`config.mk`:
```
export PLATFORM = asap7
export DESIGN_NAME = dff_reg
export DESIGN_NICKNAME = d
export VERILOG_FILES = /design/src/rtl/dff_reg.sv
export SDC_FILE = /design/constraint.sdc
export NUM_CORES = 1
export LEC_CHECK = 0
export CAP_MARGIN = 5
export CORE_AREA = 0.5 0.5 4.6 4.8
export CORNER = BC
export CTS_BUF_LIST = BUFx8_ASAP7_75t_R
export DETAILED_ROUTE_END_ITERATION = 10
export DIE_AREA = 0 0 5.1 5.3
export DONT_BUFFER_PORTS = 1
export SYNTH_ARGS = -nofsm -noshare
export SYNTH_HDL_FRONTEND = slang
export SYNTH_SLANG_ARGS = --single-unit
export TNS_END_PERCENT = 30
```
`constraint.sdc`:
```
# times in ps, capacitances in fF
create_clock -name clk -period 120 [get_ports clk]
set_input_delay 12 -clock clk [delete_from_list [all_inputs] [get_ports clk]]
set_output_delay 12 -clock clk [all_outputs]
set_load 1 [all_outputs]
```
`src/rtl/dff_reg.sv`:
```
// WIDTH-bit register with async reset to RST_VAL, sync clear, load and increment.
// Define DFF_REG_SHIFT_EN to add the sh/sin shift-left path (priority below ld, above inc).
module dff_reg #(
  parameter int               WIDTH   = 4,
  parameter logic [WIDTH-1:0] RST_VAL = '0
) (
  input  logic             clk,
  input  logic             n_rst,
  input  logic             clr,
  input  logic             ld,
  input  logic             inc,
`ifdef DFF_REG_SHIFT_EN
  input  logic             sh,
  input  logic             sin,
`endif
  input  logic [WIDTH-1:0] din,
  output logic [WIDTH-1:0] dout,
  output logic             co
);

  logic [WIDTH-1:0] r_q;
  logic [WIDTH-1:0] w_next;
  logic             w_all_ones;
  logic             w_cnt_sel;

`ifdef DFF_REG_SHIFT_EN
  logic [WIDTH-1:0] w_shift;

  generate
    if (WIDTH == 1) begin : g_shift_w1
      assign w_shift = sin;
    end else begin : g_shift_wn
      assign w_shift = {r_q[WIDTH-2:0], sin};
    end
  endgenerate

  assign w_cnt_sel = inc & ~clr & ~ld & ~sh;
`else
  assign w_cnt_sel = inc & ~clr & ~ld;
`endif

  // Strict priority chain: a higher-priority control masks X on any lower one.
  always_comb begin
    w_next = r_q;
    if (clr) begin
      w_next = '0;
    end else if (ld) begin
      w_next = din;
`ifdef DFF_REG_SHIFT_EN
    end else if (sh) begin
      w_next = w_shift;
`endif
    end else if (inc) begin
      w_next = r_q + 1'b1;
    end
  end

  always_ff @(posedge clk or negedge n_rst) begin
    if (!n_rst) begin
      r_q <= RST_VAL;
    end else begin
      r_q <= w_next;
    end
  end

  assign w_all_ones = &r_q;
  assign co         = w_cnt_sel & w_all_ones;
  assign dout       = r_q;

endmodule

```
`asap7_excerpts/config.mk`:
```
# Some lines of asap7/config.mk
# A value set with ?= is a default, which the design's own settings replace.
export DONT_USE_CELLS          = *x1p*_ASAP7* *xp*_ASAP7*
export DONT_USE_CELLS          += SDF* ICG*
export PLACE_DENSITY ?= 0.60
export MIN_ROUTING_LAYER       ?= M2
export MIN_CLK_ROUTING_LAYER   ?= M4
export MAX_ROUTING_LAYER       ?= M7
```
`asap7_excerpts/tech.lef`:
```
# Some lines of asap7/lef/asap7_tech_1x_201209.lef
LAYER M1
  TYPE ROUTING ;
  DIRECTION VERTICAL ;
  PITCH 0.036 ;
  WIDTH 0.018 ;
END M1
LAYER M2
  TYPE ROUTING ;
  DIRECTION HORIZONTAL ;
  WIDTH 0.018 ;
  PITCH 0.045 0.036 ;
END M2
LAYER M3
  TYPE ROUTING ;
  DIRECTION VERTICAL ;
  PITCH 0.036 ;
  WIDTH 0.018 ;
END M3
LAYER M4
  TYPE ROUTING ;
  DIRECTION HORIZONTAL ;
  PITCH 0.048 ;
  WIDTH 0.024 ;
END M4
LAYER M5
  TYPE ROUTING ;
  DIRECTION VERTICAL ;
  PITCH 0.048 ;
  WIDTH 0.024 ;
END M5
LAYER M6
  TYPE ROUTING ;
  DIRECTION HORIZONTAL ;
  PITCH 0.064 ;
  WIDTH 0.032 ;
END M6
LAYER M7
  TYPE ROUTING ;
  DIRECTION VERTICAL ;
  PITCH 0.064 ;
  WIDTH 0.032 ;
  TYPE ROUTING ;
  DIRECTION VERTICAL ;
END M7
# Some lines of asap7/lef/asap7sc7p5t_28_R_1x_220121a.lef
SITE asap7sc7p5t
  CLASS CORE ;
  SIZE 0.054 BY 0.270 ;
END asap7sc7p5t
```
`asap7_excerpts/setRC.tcl`:
```
# Some lines of asap7/setRC.tcl
# kohm/um and fF/um, for estimates until the routed wires are extracted.
set_layer_rc -layer M2 -resistance 4.62311E-02 -capacitance 1.84542E-01
set_layer_rc -layer M3 -resistance 3.63251E-02 -capacitance 1.53955E-01
set_layer_rc -layer M4 -resistance 2.03083E-02 -capacitance 1.89434E-01
set_layer_rc -layer M5 -resistance 1.93005E-02 -capacitance 1.71593E-01
set_layer_rc -layer M6 -resistance 1.18619E-02 -capacitance 1.76146E-01
set_layer_rc -layer M7 -resistance 1.25311E-02 -capacitance 1.47030E-01
set_wire_rc -signal -resistance 3.23151E-02 -capacitance 1.73323E-01
set_wire_rc -clock -resistance 5.13971E-02 -capacitance 1.44549E-01
```
`asap7_excerpts/cells.lib`:
```
/* Excerpt of the cell library that the flow read, with its values unchanged. Cells: for some kinds
   of gate, the type with the most instances after synthesis of the first run. It also covers part
   of the worst setup path after layout of the first run. Delay tables are given for some arcs of
   that path, cut to the rows and columns near its slews and loads. Units and nominal conditions,
   the same in each file, are given once. Everything else is left out. */
/* asap7/lib/NLDM/asap7sc7p5t_AO_RVT_FF_nldm_211120.lib.gz */
library (asap7sc7p5t_AO_RVT_FF_nldm_211120) {
  delay_model : table_lookup;
  capacitive_load_unit (1,ff);
  leakage_power_unit : "1pW";
  time_unit : "1ps";
  voltage_unit : "1V";
  nom_temperature : 0;
  nom_voltage : 0.77;
  operating_conditions (PVT_0P77V_0C) {
    process : 1;
    temperature : 0;
    voltage : 0.77;
  }
  cell (AO32x1_ASAP7_75t_R) {
    area : 0.11664;
    leakage_power () {
      value : 81.0493;
    }
    pin (Y) {
      direction : output;
      function : "(A1 * A2 * A3) + (B1 * B2)";
      max_capacitance : 46.08;
    }
    pin (A1) {
      direction : input;
      capacitance : 0.555933;
    }
    pin (A2) {
      direction : input;
      capacitance : 0.469737;
    }
    pin (A3) {
      direction : input;
      capacitance : 0.517448;
    }
    pin (B1) {
      direction : input;
      capacitance : 0.485909;
    }
    pin (B2) {
      direction : input;
      capacitance : 0.443089;
    }
  }
}
/* asap7/lib/NLDM/asap7sc7p5t_INVBUF_RVT_FF_nldm_220122.lib.gz */
library (asap7sc7p5t_INVBUF_RVT_FF_nldm_211120) {
  lu_table_template (delay_template_7x7_x1) {
    variable_1 : input_net_transition;
    variable_2 : total_output_net_capacitance;
  }
  cell (INVx1_ASAP7_75t_R) {
    area : 0.04374;
    leakage_power () {
      value : 32.6162;
    }
    pin (Y) {
      direction : output;
      function : "!A";
      max_capacitance : 46.08;
    }
    pin (A) {
      direction : input;
      capacitance : 0.683716;
    }
  }
  cell (INVx2_ASAP7_75t_R) {
    area : 0.05832;
    pin (Y) {
      direction : output;
      function : "!A";
      max_capacitance : 92.16;
      timing () {
        related_pin : "A";
        timing_sense : negative_unate;
        timing_type : combinational;
        cell_rise (delay_template_7x7_x1) {
          index_1 ("20, 40");
          index_2 ("1.44, 2.88, 5.76");
          values ( \
            "8.25895, 11.2629, 15.8389", \
            "10.978, 14.9511, 21.1601" \
          );
        }
      }
    }
    pin (A) {
      direction : input;
      capacitance : 1.32045;
    }
  }
}
/* asap7/lib/NLDM/asap7sc7p5t_SIMPLE_RVT_FF_nldm_211120.lib.gz */
library (asap7sc7p5t_SIMPLE_RVT_FF_nldm_250407) {
  lu_table_template (delay_template_7x7) {
    variable_1 : input_net_transition;
    variable_2 : total_output_net_capacitance;
  }
  cell (AND2x2_ASAP7_75t_R) {
    area : 0.08748;
    cell_leakage_power : 91.3895;
    leakage_power () {
      value : 91.3895;
    }
    pin (Y) {
      direction : output;
      function : "(A * B)";
      max_capacitance : 92.16;
      timing () {
        related_pin : "A";
        timing_sense : positive_unate;
        timing_type : combinational;
        cell_rise (delay_template_7x7) {
          index_1 ("10, 20, 40");
          index_2 ("1.44, 2.88, 5.76");
          values ( \
            "15.6383, 18.1461, 22.4705", \
            "17.3846, 19.9057, 24.2429", \
            "19.8962, 22.4671, 26.8813" \
          );
        }
      }
    }
    pin (A) {
      direction : input;
      capacitance : 0.565527;
    }
    pin (B) {
      direction : input;
      capacitance : 0.577011;
    }
  }
  cell (AND4x1_ASAP7_75t_R) {
    area : 0.10206;
    pin (Y) {
      direction : output;
      function : "(A * B * C * D)";
      max_capacitance : 46.08;
      timing () {
        related_pin : "C";
        timing_sense : positive_unate;
        timing_type : combinational;
        cell_rise (delay_template_7x7) {
          index_1 ("10, 20");
          index_2 ("0.72, 1.44");
          values ( \
            "21.9798, 24.868", \
            "23.4164, 26.2972" \
          );
        }
      }
    }
    pin (A) {
      direction : input;
      capacitance : 0.65759;
    }
    pin (B) {
      direction : input;
      capacitance : 0.613859;
    }
    pin (C) {
      direction : input;
      capacitance : 0.612111;
    }
    pin (D) {
      direction : input;
      capacitance : 0.630056;
    }
  }
  cell (OR3x1_ASAP7_75t_R) {
    area : 0.08748;
    cell_leakage_power : 72.8067;
    leakage_power () {
      value : 72.8067;
    }
    pin (Y) {
      direction : output;
      function : "(A) + (B) + (C)";
      max_capacitance : 46.08;
    }
    pin (A) {
      direction : input;
      capacitance : 0.653695;
    }
    pin (B) {
      direction : input;
      capacitance : 0.613187;
    }
    pin (C) {
      direction : input;
      capacitance : 0.646268;
    }
  }
}
/* asap7/lib/NLDM/asap7sc7p5t_SEQ_RVT_FF_nldm_220123.lib */
library (asap7sc7p5t_SEQ_RVT_FF_nldm_220123) {
  lu_table_template (delay_template_7x7) {
    variable_1 : input_net_transition;
    variable_2 : total_output_net_capacitance;
  }
  cell (DFFASRHQNx1_ASAP7_75t_R) {
    area : 0.37908;
    leakage_power () {
      value : 190.671;
    }
    pin (QN) {
      direction : output;
      function : "IQN";
      max_capacitance : 46.08;
      timing () {
        related_pin : "CLK";
        timing_sense : non_unate;
        timing_type : rising_edge;
        cell_fall (delay_template_7x7) {
          index_1 ("5, 10, 20");
          index_2 ("1.44, 2.88");
          values ( \
            "40.4407, 46.7566", \
            "41.9779, 48.2945", \
            "44.7739, 51.0991" \
          );
        }
      }
    }
    pin (CLK) {
      direction : input;
      capacitance : 0.503152;
    }
    pin (D) {
      direction : input;
      capacitance : 0.623429;
    }
    pin (RESETN) {
      direction : input;
      capacitance : 0.802909;
    }
    pin (SETN) {
      direction : input;
      capacitance : 1.16446;
    }
    ff (IQN,IQNN) {
      clear : "!SETN";
      clocked_on : "CLK";
      next_state : "!D";
      preset : "!RESETN";
    }
  }
}
```
# Use of the excerpt's cells after synthesis of the first run
# synth_cell_usage
cell	count	total_area_um2
AND2x2	6	0.525
DFFASRHQNx1	4	1.516
INVx1	4	0.175
INVx2	3	0.175
AO32x1	2	0.233
OR3x1	2	0.175
AND4x1	1	0.102
other types (11)	12	1.691
total	34	4.593

# Slew, load and delay along the final worst setup path of the first run
# With extracted wires. A load is pins plus wire; the timer also models wire resistance, so a delay can differ from the table's value at that load.
# layout_path_start
kind	register to output
launch_clock_arrival_ps	30.2
# layout_path_arcs
cell	pins	edge_in_out	wire_delay_in_ps	input_slew_ps	fanout	output_load_fF	cell_delay_ps	t_out_ps
DFFASRHQNx1	CLK->QN	rise->fall	0.0	6.4	2	2.07	43.6	73.8
INVx2	A->Y	fall->rise	0.1	23.0	2	1.43	8.6	82.5
AND4x1	C->Y	rise->rise	0.1	10.1	2	1.13	23.6	106.2
AND2x2	A->Y	rise->rise	0.0	12.7	1	1.23	15.7	122.0
# layout_capture
t_arrival_ps	122.1
required_ps	108.0
setup_slack_ps	-14.1

==> results of run 1 <==
## cell type report
class                      count  share of cell area
clock buffer                   3              0.0663
tie                            4              0.0221
inverter                       7              0.0442
tap                           30               0.110
timing repair buffer          23               0.245
multi-input combinational     21               0.320
sequential                     4               0.192
## Yosys cell counts
library cell and count:
OR2x2 1, INVx2 3, NOR2x1 1, DFFASRHQNx1 4, INVx1 4, AND3x1 1, AND2x2 6, OA31x2 1
AND4x1 1, OR3x1 2, XNOR2x2 1, AO21x1 2, BUFx6f 1, AO32x1 2, AO31x2 1, NOR3x2 1
AO221x2 1, TIEHIx1 1
## path summary, 6_finish.rpt
kind / from / endpoint / slack [ps] / cells after the start
hold / removal: ld / dout[3]$_DFFE_PN0P_ / 1 / 2
max in group asynchronous: n_rst / dout[1]$_DFFE_PN0P_ / 100 / 4
hold reg to reg: dout[2]$_DFFE_PN0P_ / dout[3]$_DFFE_PN0P_ / 70 / 3
setup reg to reg: dout[0]$_DFFE_PN0P_ / dout[2]$_DFFE_PN0P_ / -7 / 4
min in group asynchronous: n_rst / dout[3]$_DFFE_PN0P_ / 10 / 4
setup / recovery: dout[1]$_DFFE_PN0P_ / co / -14 / 3
## what timing repair did
action	CTS	global route
setup endpoints to repair	6	8
pin swaps	4	2
hold buffers	13	0
resized for setup	1	0
endpoints found under the hold margin	8	0
gates cloned	0	0
setup buffers	4	1
## stage by stage
step	setup slack (ps)	total power, mW	setup TNS, ps
2_1_floorplan	-4.59	0.0684	-4.59
3_3_place_gp	-1.98	0.0779	-2.96
3_5_place_dp	-3.59	0.0780	-6.61
4_1_cts	-14.5	0.231	-55.6
5_1_grt	-16.5	0.237	-70.2
6_report	-14.1	0.229	-48.1
## worst max-delay path: stages (launching register included)
cell,delay (ps)
DFFASRHQNx1,44
INVx2,9
AND4x1,24
AND2x2,16
## report_power, final
| part | internal [mW] | switching (mW) |
|---|---|---|
| Sequential | 0.0382 | 0.00336 |
| Combinational | 0.0326 | 0.0188 |
| Clock | 0.112 | 0.0240 |
| Total | 0.183 | 0.0462 |
## routing by layer
layer,vias to the layer above,global-route usage
M1,165,-
M4,8,0.0212
M6,0,0
M5,0,0.0200
M7,-,0
M2,218,0.116
M3,25,0.108
## kinds of logic (layout without fill, tap and decap cells)
group                     count (synthesis)  after routing  share of synthesized area
and+or+nand+nor                          13             13                      0.295
AOI/OAI and AO/OA                         7              7                      0.222
xor gates and xnor gates                  1              1                     0.0349
DFF                                       4              4                      0.330
other                                     1              4                    0.00952
buffers and inverters                     8             33                      0.108
==> results.toml, run 1 <==
[synth]
ys_ff_latch = 4
yosysTopAreaCell = "DFFASRHQNx1"
synth_cell_types = 18
syn_avg_cell_area_um2 = 0.135
ys_seq_area_frac = 0.330
syn_inst = 34
synth.area.top_cells = "DFFASRHQNx1 (33%), AND2x2 (11%), NOR3x2 (6.3%), AO31x2 (5.1%), AO32x1 (5.1%)"
netlist.area_leader.share = 0.330
netlist_area_um2 = 4.59
ys_warn_count = 1

[placement]
numPortBuffers = 0
place_hpwl_um = 77.7
dpl-instance-area_um2 = 6.09
gp_congestion = 0.472
place_inst = 72

[sta]
drv_slew = 0
holdWs_ps = 1.03
period_share = 1.12
setup-violations-final = 8
relSlewSlack = 0.875
finalCriticalPeriod_ps = 134
timing.fmax_ghz = 7.46
tightest_slew_ps = 39.9
rsz0062_at_grt = "yes"
finClkSkew_ps = 0.539
hold_viol_final = 0
fin_ws_ps = -14.1

[clocking]
cts-root-buf = "BUFx8"
cts_tree = "done"
clk_latency_ps = 30
cts_sinks = 4
clk_pin_slew_ps = 7
cts_buffer_depth = 2
htreeDepth = 1
numCtsBuffers = 3

[routing]
ant_nets = 0
drt-initial-drc-count = 0
first_pass_iters = 1
wl_m4_um = 9
drc_errors = 0
via_count = 416
wl_um = 99
viasPerCell = 4.52
routedWlPerCell_um = 1.08
drt-m2-wl_um = 36
m3WireLength_um = 49
top_layer = "M5"

[die]
dieHeight_um = 5.30
die_w_um = 5.10
start_util = 0.280
ios = 14
core_um2 = 16.4
rows = 15
die_area_um2 = 27.0

[critical_path]
start_kind = "register"
cp.arrival_ps = 122
criticalPathCategory = "reg2out"
cp_max_fo = 2
end_kind = "output port"
required_ps = 108

[power]
powerDensity_nw_per_um2 = 29000
peakVddDrop_mv = 8.85
p_leak_nw = 4.25

[cells_and_area]
syn_to_final_growth_pct = 72.4
mostFrequentLayoutCell = "BUFx2"
fin_nets = 73
utilization = 0.483
ff_latch_area_um2 = 1.52
design_area_um2 = 7.92
layout.cells.non_filler = 92
fillers = 84
diodes = 0
largest_register_ffs = 4
drive_gt1_frac = 0.661
multiInputGateArea_um2 = 2.54
mostFrequentLayoutCells = "BUFx2 (13), BUFx3 (8), AND2x2 (6)"

[global_routing]
grt_overflow = 0
grt_max_degree = 8
grt_pass1_vias = 446
grtUsageTotal = 0.0542
grt_pass1_wl_um = 168

[flow_run]
maxCapViolations = 0

[status]
status = "finished, violations left"
violations = "negative setup slack"

[hold_path]
hold_class = "in2reg"
Note: power is estimated with default switching activity, not from simulation.
==> run 2: changes to the inputs <==
Settings changed: CAP_MARGIN 5 to 20, MAX_ROUTING_LAYER from default to M5.
==> results.toml, run 2 (same netlist as run 1, synthesis figures left out) <==
[cells_and_area]
mostFrequentLayoutCells = "BUFx2 (14), BUFx3 (7), AND2x2 (6)"
fin_nets = 73
ff_latch_area_um2 = 1.52
diodes = 0
mostFrequentLayoutCell = "BUFx2"
layout.cells.non_filler = 92
largest_register_ffs = 4
syn_to_final_growth_pct = 72.1
fillers = 87
multiInputGateArea_um2 = 2.54
drive_gt1_frac = 0.661

[sta]
rsz0062_at_grt = "yes"
hold_viol_final = 0
fin_ws_ps = -15.8
drv_slew = 0
holdWs_ps = 0.495
relSlewSlack = 0.878
setup-violations-final = 8
finClkSkew_ps = 0.323
tns_ps = -53.6
tightest_slew_ps = 39.1
finalCriticalPeriod_ps = 136
timing.fmax_ghz = 7.36
period_share = 1.13

[clocking]
clk_pin_slew_ps = 7
cts-root-buf = "BUFx8"
cts_tree = "done"
clk_latency_ps = 30
numCtsBuffers = 3
cts_buffer_depth = 2
htreeDepth = 1
cts_sinks = 4

[critical_path]
start_kind = "register"
cp_slowest_cell = "DFFASRHQNx1"
reg2reg_to = "dout[2]$_DFFE_PN0P_"
cp_max_fo = 2
end_kind = "output port"
r2r_setup_slack_ps = -7
required_ps = 108
cp.arrival_ps = 124
reg2reg_from = "dout[0]$_DFFE_PN0P_"
crit_chain = "INVx2 -> AND4x1 -> AND2x2"
worst-path-buf-inv = 1
rr_worst_depth = 4
crit_path_max_incr_delay_ps = 44
crit_family = "flip-flops"
criticalPathCategory = "reg2out"

[placement]
gp_congestion = 0.512
place_hpwl_um = 76.1
numPortBuffers = 0
place_inst = 72

[global_routing]
grt_overflow = 0
grt_pass1_wl_um = 163
grtUsageTotal = 0.0717
grt_pass1_vias = 427
grt_max_degree = 8

[power]
p_leak_nw = 4.18
peakVddDrop_mv = 8.20
powerDensity_nw_per_um2 = 29200

[routing]
ant_nets = 0
m3WireLength_um = 46
wl_um = 99
routedWlPerCell_um = 1.08
drc_errors = 0
wl_m4_um = 8
drt-m2-wl_um = 36
via_count = 417
first_pass_iters = 2
drt-initial-drc-count = 4
viasPerCell = 4.53

[die]
die_area_um2 = 27.0
rows = 15
dieHeight_um = 5.30
start_util = 0.280
ios = 14
core_um2 = 16.4
die_w_um = 5.10

[hold_path]
hold_start = "ld"
hold_class = "in2reg"
min_path_cells = 2
hold_end = "dout[3]$_DFFE_PN0P_"

[status]
status = "finished, violations left"
violations = "negative setup slack"

[flow_run]
maxCapViolations = 0
-- run 2: cell count changes in the layout (fill, tap and decap cells not counted) --
cell,change
BUFx2,+1
BUFx3,-1
-- run 2: metrics by stage --
| stage | utilization | setup WS (ps) | cell area (um^2) | power, mW |
|---|---|---|---|---|
| floorplan | - | -4.59 | 4.72 | 0.0684 |
| global placement | 0.372 | -2.00 | 6.09 | 0.0779 |
| detailed placement | 0.372 | -4.30 | 6.09 | 0.0779 |
| CTS | 0.486 | -15.6 | 7.98 | 0.234 |
| global route | 0.482 | -18.8 | 7.90 | 0.240 |
| finish | 0.482 | -15.8 | 7.90 | 0.231 |
-- run 2: worst max-delay path by stage --
| stage | from | end | slack [ps] | cells after the start |
|---|---|---|---|---|
| global placement | dout[0]$_DFFE_PN0P_ | dout[3]$_DFFE_PN0P_ | -2 | 3 |
| floorplan | dout[0]$_DFFE_PN0P_ | dout[3]$_DFFE_PN0P_ | -5 | 3 |
| CTS | dout[1]$_DFFE_PN0P_ | co | -16 | 3 |
| detailed placement | dout[0]$_DFFE_PN0P_ | dout[3]$_DFFE_PN0P_ | -4 | 3 |
| global route | dout[2]$_DFFE_PN0P_ | co | -19 | 3 |
| finish | dout[2]$_DFFE_PN0P_ | co | -16 | 3 |
-- run 2: report_power, final --
group / switching, mW / total (mW) / internal [mW]
Clock: 0.0258 / 0.138 / 0.112
Sequential: 0.00343 / 0.0416 / 0.0382
Combinational: 0.0189 / 0.0510 / 0.0322
Total: 0.0481 / 0.231 / 0.183
-- run 2: routing by layer --
| layer | GRT usage | share of wire |
|---|---|---|
| M7 | - | 0 |
| M6 | - | 0 |
| M5 | 0.0433 | 0.071 |
| M4 | 0.0177 | 0.081 |
| M3 | 0.0967 | 0.46 |
| M2 | 0.116 | 0.36 |
-- run 2: cell type report --
cell class	instances	share of cell area
multi-input combinational	21	0.321
timing repair buffer	23	0.244
sequential	4	0.192
tap	30	0.111
clock buffer	3	0.0664
inverter	7	0.0443
tie	4	0.0221
-- run 2: worst reg2reg max path, stage delays in order, from the launching register on --
cell	delay [ps]
DFFASRHQNx1	45
BUFx3	19
OR2x2	18
OR3x1	21
AO32x1	20
-- run 2: what timing repair did --
action                     CTS  global route
resized for setup            1             0
pin swaps                    4             2
setup buffers                4             0
cloned                       0             0
hold buffers                13             1
hold endpoints to repair     8             1
setup endpoints to repair    6             8
==> run 3: changes to the inputs <==
Settings changed: HOLD_SLACK_MARGIN from default to 12.0.
==> results.toml, run 3 (same netlist as run 1, synthesis figures left out) <==
[status]
status = "finished, violations left"
violations = "negative hold slack, negative setup slack"

[sta]
fin_ws_ps = -15.7
timing.fmax_ghz = 7.37
hold_viol_final = 1
relSlewSlack = 0.878
holdWs_ps = -0.425
finClkSkew_ps = 0.261
drv_slew = 0
rsz0062_at_grt = "yes"
tightest_slew_ps = 39.2
setup-violations-final = 8
finalCriticalPeriod_ps = 136
period_share = 1.13

[flow_run]
maxCapViolations = 0

[critical_path]
crit_path_max_incr_delay_ps = 44
start_kind = "register"
criticalPathCategory = "reg2out"
r2r_setup_slack_ps = -7
cp_max_fo = 2
rr_worst_depth = 4
cp_slowest_cell = "DFFASRHQNx1"
end_kind = "output port"
crit_chain = "INVx2 -> AND4x1 -> AND2x2"
required_ps = 108
cp.arrival_ps = 124

[clocking]
cts_buffer_depth = 2
numCtsBuffers = 3
clk_latency_ps = 30
holdBufCountCts = 16
cts_sinks = 4
clk_pin_slew_ps = 7
cts_tree = "done"
htreeDepth = 1
cts-root-buf = "BUFx8"

[routing]
first_pass_iters = 4
ant_nets = 0
drt-m2-wl_um = 36
wl_um = 100
via_count = 422
viasPerCell = 4.49
m3WireLength_um = 49
drc_errors = 0
routedWlPerCell_um = 1.06
drt-initial-drc-count = 3
wl_m4_um = 7

[cells_and_area]
design_area_um2 = 8.05
mostFrequentLayoutCell = "BUFx2"
mostFrequentLayoutCells = "BUFx2 (16), BUFx3 (7), AND2x2 (6)"
fillers = 88
fin_nets = 75
drive_gt1_frac = 0.672
diodes = 0
syn_to_final_growth_pct = 75.2
largest_register_ffs = 4

[global_routing]
grt_pass1_wl_um = 163
grtUsageTotal = 0.0713
grt_max_degree = 8
grt_pass1_vias = 424
grt_overflow = 0

[hold_path]
hold_class = "in2reg"
min_path_cells = 2

[placement]
numPortBuffers = 0
place_hpwl_um = 76.1
dpl-instance-area_um2 = 6.09
gp_congestion = 0.512

[die]
start_util = 0.280
die_area_um2 = 27.0
dieHeight_um = 5.30
die_w_um = 5.10
ios = 14
rows = 15
core_um2 = 16.4

[power]
p_leak_nw = 4.27
powerDensity_nw_per_um2 = 29100
peakVddDrop_mv = 8.21
[run 3: cell types whose count changed in the layout (fill, tap and decap cells not counted)]
cell / before / now
BUFx2: 14 / 16
[run 3: area by class of cell]
| class | count | area [um^2] | area share |
|---|---|---|---|
| sequential | 4 | 1.52 | 0.188 |
| clock buffer | 3 | 0.525 | 0.0652 |
| inverter | 7 | 0.350 | 0.0435 |
| timing repair buffer | 25 | 2.07 | 0.257 |
| multi-input combinational | 21 | 2.54 | 0.315 |
| tap | 30 | 0.875 | 0.109 |
| tie | 4 | 0.175 | 0.0217 |
[run 3: through the flow]
step | cells | total power [mW] | utilization | worst slack, ps | setup TNS, ps
after CTS | 95 | 0.238 | 0.500 | -15.6 | -60.9
after global routing | 94 | 0.244 | 0.491 | -18.8 | -75.0
after global placement | 72 | 0.0779 | 0.372 | -2.00 | -3.02
final | 94 | 0.234 | 0.491 | -15.7 | -53.7
after floorplan | 37 | 0.0684 | - | -4.59 | -4.59
after detailed placement | 72 | 0.0779 | 0.372 | -4.30 | -7.36
[run 3: routing by layer]
layer | track usage | share of wire
M3 | 0.0991 | 0.49
M5 | 0.0433 | 0.070
M4 | 0.0195 | 0.070
M6 | - | 0
M2 | 0.110 | 0.36
M7 | - | 0
[run 3: what timing repair did]
item                                    CTS  global route
pin swaps                                 4             2
gates resized for setup                   1             0
hold endpoints to repair                  8             3
setup buffers                             4             0
endpoints found under the setup margin    6             8
[run 3: worst paths after layout]
kind                                      from             endpoint
max reg2reg                dout[0]$_DFFE_PN0P_  dout[2]$_DFFE_PN0P_
max                        dout[2]$_DFFE_PN0P_                   co
min in group asynchronous                n_rst  dout[3]$_DFFE_PN0P_
min                                        inc  dout[1]$_DFFE_PN0P_
max in group asynchronous                n_rst  dout[1]$_DFFE_PN0P_
min reg2reg                dout[1]$_DFFE_PN0P_  dout[3]$_DFFE_PN0P_
[run 3: where the power goes]
part           internal (mW)  leakage, nW  switching [mW]
combinational         0.0331         3.38          0.0215
clock                  0.112        0.457          0.0258
sequential            0.0382        0.430         0.00344
[run 3: critical path, delay by kind of cell (launching register included)]
family | cells | cell delay (ps)
flip-flops | 1 | 44
buffers and inverters | 1 | 9
AND/OR/NAND/NOR | 2 | 40
